[src/rtl/pipe_pkg.sv]
// Shared types and per-stage payload layouts for the pipeline stage registers.
package pipe_pkg;

  typedef enum logic [1:0] {
    EMPTY = 2'd0,
    FULL  = 2'd1,
    SKIDF = 2'd2
  } state_t;

  // IF/ID: pc32 + inst32, no control bits to squash
  localparam int          IF_ID_W          = 64;
  localparam logic [63:0] IF_ID_CTRL_MASK  = 64'h0;

  // EXE/MEM: {alu32, b32, rn5, wreg, m2reg, wmem, z}
  localparam int EXE_MEM_W       = 73;
  localparam int EXE_MEM_Z_OFS   = 0;
  localparam int EXE_MEM_WMEM    = 1;
  localparam int EXE_MEM_M2REG   = 2;
  localparam int EXE_MEM_WREG    = 3;
  localparam int EXE_MEM_RN_OFS  = 4;
  localparam int EXE_MEM_RN_W    = 5;
  localparam int EXE_MEM_B_OFS   = 9;
  localparam int EXE_MEM_ALU_OFS = 41;
  localparam logic [72:0] EXE_MEM_CTRL_MASK = 73'hF;

  // MEM/WB: {alu32, mem32, rn5, wreg, m2reg}
  localparam int          MEM_WB_W         = 71;
  localparam logic [70:0] MEM_WB_CTRL_MASK = 71'h3;

endpackage

[src/rtl/pipe_stage_reg_if.sv]
// Upstream/downstream valid-ready handshake of one stage boundary.
interface pipe_stage_reg_if
  import pipe_pkg::*;
#(
  parameter int W = EXE_MEM_W
);
  logic         in_valid;
  logic         in_ready;
  logic [W-1:0] in_data;
  logic         out_valid;
  logic         out_ready;
  logic [W-1:0] out_data;

  // master: the surrounding pipeline (producer upstream, consumer downstream)
  modport master (output in_valid, in_data, out_ready,
                  input  in_ready, out_valid, out_data);
  // slave: the stage register itself
  modport slave  (input  in_valid, in_data, out_ready,
                  output in_ready, out_valid, out_data);
endinterface

[src/rtl/sat_counter.sv]
// Saturating up-counter, step 0..2 per cycle, synchronous active-low clear.
module sat_counter #(
  parameter int CNT_W = 16
) (
  input  logic             clk,
  input  logic             clrn,
  input  logic [1:0]       inc,
  output logic [CNT_W-1:0] cnt
);
  logic [CNT_W:0] sum;

  assign sum = {1'b0, cnt} + (CNT_W+1)'(inc);

  // clamp at all-ones instead of wrapping
  always_ff @(posedge clk) begin
    if (!clrn)            cnt <= '0;
    else if (sum[CNT_W])  cnt <= '1;
    else                  cnt <= sum[CNT_W-1:0];
  end
endmodule

[src/rtl/pipe_stage_reg.sv]
// Pipeline stage register: valid/ready, flush-to-bubble, optional 2-entry skid.
module pipe_stage_reg
  import pipe_pkg::*;
#(
  parameter int           W         = EXE_MEM_W,
  parameter logic [W-1:0] CTRL_MASK = W'(EXE_MEM_CTRL_MASK),
  parameter bit           SKID      = 1'b1,
  parameter int           CNT_W     = 16
) (
  input  logic             clk,
  input  logic             clrn,
  input  logic             flush,
  pipe_stage_reg_if.slave  bus,
  output logic [1:0]       occ,
  output logic [CNT_W-1:0] drop_cnt
);
  state_t       state, nstate;
  logic [W-1:0] main, skid;
  logic         in_fire, out_fire;
  logic         ld_main, main_from_skid, ld_skid;
  logic [1:0]   drop_inc;

  assign in_fire  = bus.in_valid & bus.in_ready;
  assign out_fire = bus.out_valid & bus.out_ready;

  assign bus.out_valid = (state != EMPTY);
  assign occ           = (state == EMPTY) ? 2'd0 : (state == FULL) ? 2'd1 : 2'd2;
  // bubbles keep the datapath bits but read as NOP on the control bits
  assign bus.out_data  = bus.out_valid ? main : (main & ~CTRL_MASK);

  // next state and register load enables; flush overrides everything
  always_comb begin
    nstate         = state;
    ld_main        = 1'b0;
    main_from_skid = 1'b0;
    ld_skid        = 1'b0;
    unique case (state)
      EMPTY: if (in_fire) begin nstate = FULL; ld_main = 1'b1; end
      FULL: begin
        if (in_fire && out_fire)  ld_main = 1'b1;
        else if (out_fire)        nstate = EMPTY;
        else if (in_fire && SKID) begin nstate = SKIDF; ld_skid = 1'b1; end
      end
      SKIDF: if (out_fire) begin nstate = FULL; ld_main = 1'b1; main_from_skid = 1'b1; end
      default: nstate = EMPTY;
    endcase
    if (flush) begin
      nstate  = EMPTY;
      ld_main = 1'b0;
      ld_skid = 1'b0;
    end
  end

  // state register
  always_ff @(posedge clk) begin
    if (!clrn) state <= EMPTY;
    else       state <= nstate;
  end

  // head entry; not cleared on pop, only masked at the output
  always_ff @(posedge clk) begin
    if (!clrn)        main <= '0;
    else if (ld_main) main <= main_from_skid ? skid : bus.in_data;
  end

  generate
    if (SKID) begin : g_skid
      logic rdy_q;
      // second entry catches the word accepted while downstream stalled
      always_ff @(posedge clk) begin
        if (!clrn)        skid <= '0;
        else if (ld_skid) skid <= bus.in_data;
      end
      // registered ready: no combinational path from out_ready
      always_ff @(posedge clk) begin
        if (!clrn) rdy_q <= 1'b0;
        else       rdy_q <= (nstate != SKIDF);
      end
      assign bus.in_ready = clrn & rdy_q;
    end else begin : g_noskid
      assign skid         = '0;
      assign bus.in_ready = clrn & ((state == EMPTY) | bus.out_ready);
    end
  endgenerate

  // entries lost to flush: everything held except what downstream took this cycle
  assign drop_inc = flush ? (occ - {1'b0, out_fire}) : 2'd0;

  sat_counter #(.CNT_W(CNT_W)) u_drop_cnt (
    .clk  (clk),
    .clrn (clrn),
    .inc  (drop_inc),
    .cnt  (drop_cnt)
  );
endmodule

[src/flat_wrapper.sv]
// flat-port wrapper written by rule: the top's interface ports become plain ports
module pipe_stage_reg_flat import pipe_pkg::*;
#(
  parameter int           W         = EXE_MEM_W,
  parameter logic [W-1:0] CTRL_MASK = W'(EXE_MEM_CTRL_MASK),
  parameter bit           SKID      = 1'b1,
  parameter int           CNT_W     = 16
)
  (clk, clrn, flush, occ, drop_cnt, bus_in_valid, bus_in_data, bus_out_ready, bus_in_ready, bus_out_valid, bus_out_data);
  pipe_stage_reg_if #(.W(W)) bus_i ();
  input  logic clk;
  input  logic clrn;
  input  logic flush;
  output logic [1:0] occ;
  output logic [CNT_W-1:0] drop_cnt;
  input wire logic [$bits(bus_i.in_valid)-1:0] bus_in_valid;
  input wire logic [$bits(bus_i.in_data)-1:0] bus_in_data;
  input wire logic [$bits(bus_i.out_ready)-1:0] bus_out_ready;
  output wire logic [$bits(bus_i.in_ready)-1:0] bus_in_ready;
  output wire logic [$bits(bus_i.out_valid)-1:0] bus_out_valid;
  output wire logic [$bits(bus_i.out_data)-1:0] bus_out_data;
  assign bus_i.in_valid = bus_in_valid;
  assign bus_i.in_data = bus_in_data;
  assign bus_i.out_ready = bus_out_ready;
  assign bus_in_ready = bus_i.in_ready;
  assign bus_out_valid = bus_i.out_valid;
  assign bus_out_data = bus_i.out_data;
  pipe_stage_reg #(.W(W), .CTRL_MASK(CTRL_MASK), .SKID(SKID), .CNT_W(CNT_W)) u_core (.clk(clk), .clrn(clrn), .flush(flush), .bus(bus_i), .occ(occ), .drop_cnt(drop_cnt));
endmodule
[config.mk]
export PLATFORM = asap7
export DESIGN_NAME = pipe_stage_reg_flat
export DESIGN_NICKNAME = d
export VERILOG_FILES = /design/src/rtl/pipe_pkg.sv /design/src/rtl/pipe_stage_reg_if.sv /design/src/rtl/sat_counter.sv /design/src/rtl/pipe_stage_reg.sv /design/src/flat_wrapper.sv
export SDC_FILE = /design/constraint.sdc
export NUM_CORES = 1
export LEC_CHECK = 0
export ABC_AREA = 0
export ABC_CLOCK_PERIOD_IN_PS = 670
export BUFFER_PORTS_ARGS = -buffer_cell BUFx2_ASAP7_75t_R
export CAP_MARGIN = 10
export CORE_MARGIN = 1
export CORE_UTILIZATION = 58
export CORNER = WC
export CTS_BUF_LIST = BUFx4_ASAP7_75t_R BUFx8_ASAP7_75t_R
export CTS_CLUSTER_DIAMETER = 8
export DETAILED_ROUTE_END_ITERATION = 12
export HOLD_SLACK_MARGIN = 10.0
export PLACE_DENSITY_LB_ADDON = 0.2
export SKIP_LAST_GASP = 1
export SLEW_MARGIN = 20
export SYNTH_ARGS = -nofsm -noshare
export SYNTH_HDL_FRONTEND = slang
export SYNTH_SLANG_ARGS = --single-unit
[constraint.sdc]
# times in ps, capacitances in fF
create_clock -name clk -period 670 [get_ports clk]
set_input_delay 167.5 -clock clk [delete_from_list [all_inputs] [get_ports clk]]
set_output_delay 167.5 -clock clk [all_outputs]
set_load 2 [all_outputs]
==> flow_metrics.tcl, run 1 <==
set metrics [dict create \
    finalCritPeriodShare_pct 78.4 \
    clkTransAtPathRegs_ps 28 \
    grt_pass1_vias 7346 \
    m2Wirelength_um 827 \
    power_density_nw_per_um2 3390 \
    ir_drop_v 0.00143 \
    timing.setup.tns_ps 0 \
    reg2reg_to "u_core.main[26]$_SDFFE_PN0P_" \
    avgRoutedWirePerCell_um 1.82 \
    drcViolationCount 0 \
    ys_warn_count 1 \
    outcome "complete, no violations" \
    grt_setup_unrepaired "no" \
    reg2reg_slack_ps 145 \
    dp_hpwl_um 1400 \
    worst_pin_slew_ps 306 \
    dieWidth_um 16.5 \
    grt_use_total_pct 9.21 \
    finalHoldViolCount 0 \
    synth_area_leaders "DFFHQNx1 (40%), OA211x2 (15%), BUFx2 (12%), NAND2x1 (11%), OA21x2 (6.7%)" \
    rr_startpoint "u_core.state[1]$_SDFF_PN0_" \
    antenna_cells 0 \
    clock_sinks 165 \
    holdWs_ps 87.3 \
    start_kind "flip-flop" \
    die_h_um 16.5 \
    ys_seq_area_share_pct 39.6 \
    slew_viol_final 0 \
    insertion_delay_ps 116 \
    synthDistinctLibCells 27 \
    yosys.area.top_type "DFFHQNx1" \
    grt_max_degree 124 \
    finalInstanceArea_um2 129 \
    path_class "reg2reg" \
    post-cts-setup-buffer-count 0 \
    synth_commonest_cells "BUFx2 (202), DFFHQNx1 (165), OA211x2 (154)" \
    htree_levels 4 \
    nets 1082 \
    gr-total-overflow 0 \
    numCtsBuffers 17 \
    finalSetupViolCount 0 \
    critical_path_required_ps 776 \
    ys.flop_type "DFFHQNx1" \
    fmax_ghz 1.90 \
    io_pins 171 \
    io_buffers 170 \
    clockBufferDepth 2 \
    max_slew_margin_pct 4.48 \
    worstHoldPathType "reg2reg" \
    cts.repair.resized 0 \
    cp-end-kind "flip-flop" \
    start_util_pct 58.9 \
    dr_wl_m4_um 200 \
    min_to "u_core.u_drop_cnt.cnt[15]$_SDFF_PN0_" \
    ys_ff_latch 165 \
    syn_area_um2 122 \
    vias_per_cell 6.94 \
    syn_avg_cell_area_um2 0.121 \
    core_area_um2 206 \
    vias 7784 \
    grt_first_pass_wirelength_um 3290 \
    ff2ff_path_depth 6 \
    cts_tree "done" \
    whs_path_depth 1 \
    drtAntennaViolNets 0 \
    synthCells 1005 \
    wl_m3_um 909 \
    drtPass1Iterations 3 \
    syn2layout_area_growth_pct 5.89 \
    postCtsHoldBufs 0 \
    p_leak_uw 1.92 \
    layout-drive-gt1-share_pct 47.7 \
    drv_cap 0 \
    yosysMostFrequentCell "BUFx2" \
    min_from "u_core.u_drop_cnt.cnt[15]$_SDFF_PN0_" \
    rows 53 \
    fin_worst_skew_ps 7.38 \
    gp_congestion 0.527 \
    routed_wl_um 2040 \
    root_buffer "BUFx4" \
    dpl_cell_area_um2 124 \
    drt_iter0_markers 214 \
    yosysTopAreaCellShare_pct 39.6 \
    worstPathMaxFanout 58 \
    dieArea_um2 272 \
    syn-num-nets 1084 \
    fin_crit_ps 525 \
    async_flop_share_pct 0 \
    arrival_ps 632 \
]
-- state kept, by name, summed over array words and instances (netlist names) --
signal and flops:
u_core.main 73, u_core.u_drop_cnt.cnt 16, u_core.g_skid.rdy_q 1, u_core.state 2, u_core.skid 73
-- area by class of cell --
type / instances / area, µm²
clock buffer: 18 / 3.00
clock inverter: 14 / 1.47
fill: 1135 / 77.6
inverter: 92 / 4.04
multi-input combinational: 529 / 53.2
sequential: 165 / 48.1
tap: 106 / 3.09
timing repair buffer: 198 / 15.9
-- critical path: stages (launching register included) --
cell and delay, ps:
DFFHQNx1 112, AND2x2 53, AO32x1 50, AO32x2 80
BUFx6f 67, OA211x2 92, OA21x2 38
-- cell families after synthesis --
| kind of cell | Yosys count | synth area share [%] |
|---|---|---|
| AOI/OAI and AO/OA | 249 | 22.9 |
| xor gates and xnor gates | 5 | 0.659 |
| and+or+nand+nor | 274 | 20.0 |
| buffers and inverters | 311 | 16.7 |
| DFF | 165 | 39.6 |
| adders and majority gates | 1 | 0.168 |
-- layout by cell type, fill, tap and decap left out, drive strengths merged, types with 5 or more instances in the layout --
cell	instances
AND3	8
DFFHQN	165
OA21	80
OA211	154
NOR2	80
OR3	9
AND2	9
INV	105
XNOR2	5
NAND2	151
BUF	216
OR4	6
OR2	5
AO21	5
-- metrics by stage --
| stage | cells | setup slack, ps | total power [µW] | utilization (%) |
|---|---|---|---|---|
| detailed placement | 1088 | 91.4 | 280 | 60.1 |
| CTS | 1120 | 137 | 439 | 62.3 |
| global route | 1122 | 123 | 448 | 62.4 |
| finish | 1122 | 145 | 436 | 62.4 |
| global placement | 1088 | 96.3 | 280 | 60.1 |
| floorplan | 1005 | 121 | 271 | - |
-- metal layers --
layer	GRT usage (%)	up-vias	share of wire, %
M7	0	-	0
M6	0	0	0
M5	3.49	0	5.0
M4	3.52	108	9.8
M3	17.0	387	45
M2	21.4	4132	41
M1	-	3157	-
-- worst max-delay path by stage --
stage,from,end,slack [ps]
after floorplan,bus_out_ready,u_core.u_drop_cnt.cnt[10]$_SDFF_PN0_,121
after global placement,bus_in_valid,u_core.main[57]$_SDFFE_PN0P_,96
after detailed placement,bus_out_ready,u_core.u_drop_cnt.cnt[10]$_SDFF_PN0_,91
after CTS,u_core.state[0]$_SDFF_PN0_,bus_out_data[3],137
after global routing,u_core.state[0]$_SDFF_PN0_,bus_out_data[3],123
final,u_core.state[1]$_SDFF_PN0_,u_core.main[26]$_SDFFE_PN0P_,145
-- power by group --
part,internal [µW],switching [µW],leakage [µW]
combinational,16.1,16.1,1.42
sequential,235,2.56,0.418
clock,76.2,88.5,0.0767
(Power assumes the default switching activity.)
==> run 2: changes to the inputs <==
--- a/config.mk
+++ b/config.mk
@@ -6,7 +6,7 @@
 export NUM_CORES = 1
 export LEC_CHECK = 0
 export ABC_AREA = 0
-export ABC_CLOCK_PERIOD_IN_PS = 670
+export ABC_CLOCK_PERIOD_IN_PS = 510
 export BUFFER_PORTS_ARGS = -buffer_cell BUFx2_ASAP7_75t_R
 export CAP_MARGIN = 10
 export CORE_MARGIN = 1
==> constraint.sdc (replaced) <==
# times in ps, capacitances in fF
create_clock -name clk -period 510 [get_ports clk]
set_input_delay 127.5 -clock clk [delete_from_list [all_inputs] [get_ports clk]]
set_output_delay 127.5 -clock clk [all_outputs]
set_load 2 [all_outputs]
==> flow_metrics.tcl, run 2 (synthesis results as in run 1) <==
set metrics [dict create \
    arrival_ps 363 \
    post-cts-setup-buffer-count 0 \
    pwr-share-clk_pct 38.8 \
    grt_use_total_pct 9.29 \
    grt_setup_unrepaired "no" \
    power_switching_uw 147 \
    critical_path_required_ps 383 \
    fmax_ghz 2.04 \
    clkTransAtPathRegs_ps 31 \
    cts_tree "done" \
    dieWidth_um 16.5 \
    start_kind "flip-flop" \
    path_class "reg2out" \
    fin_worst_skew_ps 8.12 \
    dieArea_um2 272 \
    core_area_um2 206 \
    slew_viol_final 0 \
    rows 53 \
    dp_hpwl_um 1450 \
    dr_wl_m4_um 214 \
    vias_per_cell 6.90 \
    cp-end-kind "primary output" \
    fin_crit_ps 491 \
    final_cell_count_no_fill 1133 \
    drtPass1Iterations 4 \
    drt_iter0_markers 191 \
    power_density_nw_per_um2 4470 \
    nets 1093 \
    worst_pin_slew_ps 171 \
    vias 7815 \
    finalCritPeriodShare_pct 96.2 \
    drcViolationCount 0 \
    m2Wirelength_um 827 \
    wl_m3_um 910 \
    worstPathMaxFanout 8 \
    grt_first_pass_wirelength_um 3310 \
    ir_drop_v 0.00187 \
    power_uw 582 \
    gp_congestion 0.548 \
    io_buffers 170 \
    root_buffer "BUFx4" \
    antenna_cells 0 \
    nFillCells 1106 \
    insertion_delay_ps 116 \
    drv_cap 0 \
    drtAntennaViolNets 0 \
    worstHoldPathType "in2reg" \
    start_util_pct 58.9 \
    clock_sinks 165 \
    dpl.cell_count 1101 \
    clockBufferDepth 2 \
    pwr-share-comb_pct 7.6 \
    whs_path_depth 2 \
    max_slew_margin_pct 46.7 \
    p_leak_uw 1.93 \
    gr-total-overflow 0 \
    numCtsBuffers 17 \
    routed_wl_um 2050 \
    cts.repair.resized 0 \
    finalHoldViolCount 0 \
    die_h_um 16.5 \
    grt_max_degree 65 \
    htree_levels 4 \
    p_sw_share_pct 25.3 \
    io_pins 171 \
    mostFrequentLayoutCells "BUFx2 (184), DFFHQNx1 (165), OA211x2 (154)" \
    finalInstanceArea_um2 130 \
    outcome "complete, no violations" \
    avgRoutedWirePerCell_um 1.81 \
    reg_top3 "u_core.main: 73 flops, u_core.skid: 73 flops, u_core.u_drop_cnt.cnt: 16 flops" \
    syn2layout_area_growth_pct 7.04 \
    layout-drive-gt1-share_pct 48.3 \
    pre_cts_slack_ps -0.272 \
    grt_pass1_vias 7299 \
    setup_slack_ps 19.4 \
    top_layer "M5" \
    ff2ff_path_depth 9 \
    p_int_uw 433 \
    postCtsHoldBufs 0 \
    p_seq_share_pct 53.6 \
    layout.cells.most_common "BUFx2" \
    finalSetupViolCount 0 \
    dpl_cell_area_um2 125 \
]
run 2: cell types whose count changed in the layout (fill, tap and decap cells not counted):
cell / previous run / this run
BUFx2: 175 / 184
BUFx3: 1 / 8
INVx5: 1 / 6
BUFx6f: 16 / 12
INVx3: 4 / 0
INVx4: 4 / 0
CKINVDCx6p67: 0 / 2
BUFx4f: 1 / 0
CKINVDCx5p33: 1 / 2
INVx2: 2 / 3
INVx6: 3 / 2
run 2: worst paths after layout:
check	slack, ps	start	endpoint
max	19	u_core.state[0]$_SDFF_PN0_	bus_out_data[2]
min	59	bus_in_data[59]	u_core.skid[59]$_SDFFE_PN0P_
max reg2reg	30	u_core.state[1]$_SDFF_PN0_	u_core.u_drop_cnt.cnt[14]$_SDFF_PN0_
min reg2reg	88	u_core.u_drop_cnt.cnt[15]$_SDFF_PN0_	u_core.u_drop_cnt.cnt[15]$_SDFF_PN0_
run 2: worst max-delay path: stages, from the launching register on:
cell and delay [ps]:
DFFHQNx1 85, BUFx2 49, AND2x2 53, NOR2x1 21
BUFx2 36
run 2: area by class of cell:
class / count / area, µm² / share of cell area, %
multi-input combinational: 529 / 53.2 / 40.8
tap: 106 / 3.09 / 2.37
sequential: 165 / 48.1 / 37.0
clock buffer: 18 / 3.00 / 2.31
clock inverter: 14 / 2.30 / 1.77
inverter: 92 / 4.04 / 3.10
timing repair buffer: 209 / 16.4 / 12.6
run 2: stage by stage:
step	TNS, ps	utilization (%)	hold WS, ps
final	0	63.1	59.0
after global routing	0	63.1	49.6
after CTS	0	63.1	55.2
after detailed placement	-0.272	60.5	88.8
after global placement	0	60.5	89.1
after floorplan	0	-	80.5
run 2: power by group through the flow:
stage | registers (µW) | logic, µW | clock network [µW]
5_1_grt | 312 | 46.7 | 238
4_1_cts | 312 | 44.7 | 229
2_1_floorplan | 323 | 32.9 | 0
6_report | 312 | 44.3 | 226
3_5_place_dp | 323 | 44.5 | 0
3_3_place_gp | 323 | 44.5 | 0
run 2: per-layer routing:
metal  global-route usage, %  vias to the layer above
M1                         -                     3179
M3                      16.8                      400
M5                      3.42                        0
M4                      3.84                      104
M6                         0                        0
M7                         0                        -
M2                      21.8                     4132
==> run 3: changes to the inputs <==
--- a/config.mk
+++ b/config.mk
@@ -9,8 +9,10 @@
 export ABC_CLOCK_PERIOD_IN_PS = 510
 export BUFFER_PORTS_ARGS = -buffer_cell BUFx2_ASAP7_75t_R
 export CAP_MARGIN = 10
+export CELL_PAD_IN_SITES_DETAIL_PLACEMENT = 0
+export CELL_PAD_IN_SITES_GLOBAL_PLACEMENT = 1
 export CORE_MARGIN = 1
-export CORE_UTILIZATION = 58
+export CORE_UTILIZATION = 45
 export CORNER = WC
 export CTS_BUF_LIST = BUFx4_ASAP7_75t_R BUFx8_ASAP7_75t_R
 export CTS_CLUSTER_DIAMETER = 8
==> flow_metrics.tcl, run 3 (synthesis results as in run 1) <==
set metrics [dict create \
    outcome "complete, no violations" \
    avgRoutedWirePerCell_um 1.89 \
    drv_cap 0 \
    final_cell_count_no_fill 1156 \
    finalCritPeriodShare_pct 95.6 \
    dpl.cell_count 1122 \
    nFillCells 1408 \
    vias_per_cell 6.80 \
    io_buffers 170 \
    ff2ff_path_depth 9 \
    m3_usage_pct 13.2 \
    gp_congestion 0.527 \
    grt_use_total_pct 7.61 \
    drtPass1Iterations 3 \
    fin_worst_skew_ps 9.33 \
    cp-end-kind "primary output" \
    reg_top3 "u_core.main: 73 flops, u_core.skid: 73 flops, u_core.u_drop_cnt.cnt: 16 flops" \
    critical_path_required_ps 383 \
    nets 1103 \
    worstHoldPathType "in2reg" \
    dp_hpwl_um 1490 \
    rows 60 \
    dpl_cell_area_um2 126 \
    grt_util_m2_pct 19.0 \
    io_pins 171 \
    grt_busiest_layer "M2" \
    gr-total-overflow 0 \
    routed_wl_um 2180 \
    mostFrequentLayoutCells "BUFx2 (187), DFFHQNx1 (165), OA211x2 (154)" \
    grt_setup_unrepaired "no" \
    fin_crit_ps 488 \
    syn2layout_area_growth_pct 8.78 \
    grt_max_degree 82 \
    drcViolationCount 0 \
    root_buffer "BUFx4" \
    slew_viol_final 0 \
    rr_startpoint "u_core.state[1]$_SDFF_PN0_" \
    whs_path_depth 2 \
    grt_first_pass_wirelength_um 3420 \
    min_from "bus_in_data[59]" \
    die_h_um 18.4 \
    antenna_cells 0 \
    power_density_nw_per_um2 4430 \
    htree_levels 4 \
    drtAntennaViolNets 0 \
    min_to "u_core.skid[59]$_SDFFE_PN0P_" \
    finalHoldViolCount 0 \
    dieArea_um2 340 \
    insertion_delay_ps 118 \
    worstPathMaxFanout 5 \
    reg2reg_slack_ps 32 \
    p_leak_uw 1.97 \
    drt_iter0_markers 231 \
    cts_tree "done" \
    crit_start "u_core.state[1]$_SDFF_PN0_" \
    arrival_ps 360 \
    vias 7861 \
    regArea_um2 48.1 \
    grt_pass1_vias 6967 \
    reg2reg_to "u_core.u_drop_cnt.cnt[10]$_SDFF_PN0_" \
    fmax_ghz 2.05 \
    max_slew_margin_pct 32.8 \
    clock_sinks 165 \
    clockBufferDepth 2 \
    worst_pin_slew_ps 215 \
    postCtsHoldBufs 0 \
    fin_util_pct 49.9 \
    dieWidth_um 18.4 \
    layout-drive-gt1-share_pct 48.7 \
    core_area_um2 265 \
    path_class "reg2out" \
    start_util_pct 45.9 \
    ir_drop_v 0.00202 \
    use_m4_pct 2.77 \
    layout.cells.most_common "BUFx2" \
    numCtsBuffers 17 \
    multi_input_area_um2 53.2 \
    start_kind "flip-flop" \
    clkTransAtPathRegs_ps 32 \
    finalSetupViolCount 0 \
    finalInstanceArea_um2 132 \
]
run 3: changes by cell type in the layout (fill, tap and decap cells not counted), moves of 2 or more:
cell	delta
INVx4	+2
BUFx5	-3
BUFx3	+3
INVx5	-3
INVx2	-2
BUFx6f	+5
BUFx12f	+2
BUFx2	+3
CKINVDCx5p33	+2
run 3: cell type report:
type / count / area share (%)
Clock buffer: 18 / 2.27
Clock inverter: 13 / 1.98
Inverter: 92 / 3.05
Multi-Input combinational cell: 529 / 40.2
Sequential cell: 165 / 36.4
Tap cell: 120 / 2.65
Timing Repair Buffer: 219 / 13.5
run 3: through the flow:
step | worst slack, ps | setup TNS [ps] | power [µW] | hold WS, ps
finish | 22.3 | 0 | 586 | 57.7
global route | 4.36 | 0 | 602 | 47.6
CTS | 2.41 | 0 | 590 | 53.2
detailed placement | -4.58 | -88.6 | 368 | 88.7
global placement | -1.76 | -7.37 | 368 | 91.5
floorplan | 0.977 | 0 | 355 | 80.5
run 3: repair_timing:
action | 4_1_cts | 5_1_grt
resized for setup | 0 | 1
setup buffers | 0 | 1
endpoints found under the setup margin | 0 | 4
run 3: critical path, stage by stage (launching register included):
cell	delay (ps)
DFFHQNx1	98
BUFx2	43
AND2x2	45
NOR2x1	22
BUFx2	36
run 3: worst max path at each step:
stage | slack [ps] | end
CTS | 2 | bus_out_data[0]
global placement | -2 | u_core.main[17]$_SDFFE_PN0P_
floorplan | 1 | u_core.u_drop_cnt.cnt[10]$_SDFF_PN0_
global route | 4 | bus_out_data[0]
finish | 22 | bus_out_data[0]
detailed placement | -5 | u_core.main[17]$_SDFFE_PN0P_
run 3: routing by layer:
| layer | part of all wire [%] | vias up | routed length, µm |
|---|---|---|---|
| M5 | 4.1 | 0 | 90 |
| M2 | 45 | 4197 | 979 |
| M4 | 7.6 | 106 | 166 |
| M6 | 0 | 0 | 0 |
| M1 | - | 3198 | - |
| M3 | 43 | 360 | 947 |
| M7 | 0 | - | 0 |
run 3: power breakdown:
group          switching (µW)  internal (µW)
clock network             126            103
registers                3.29            308
logic                    21.8           22.5
total                     151            433
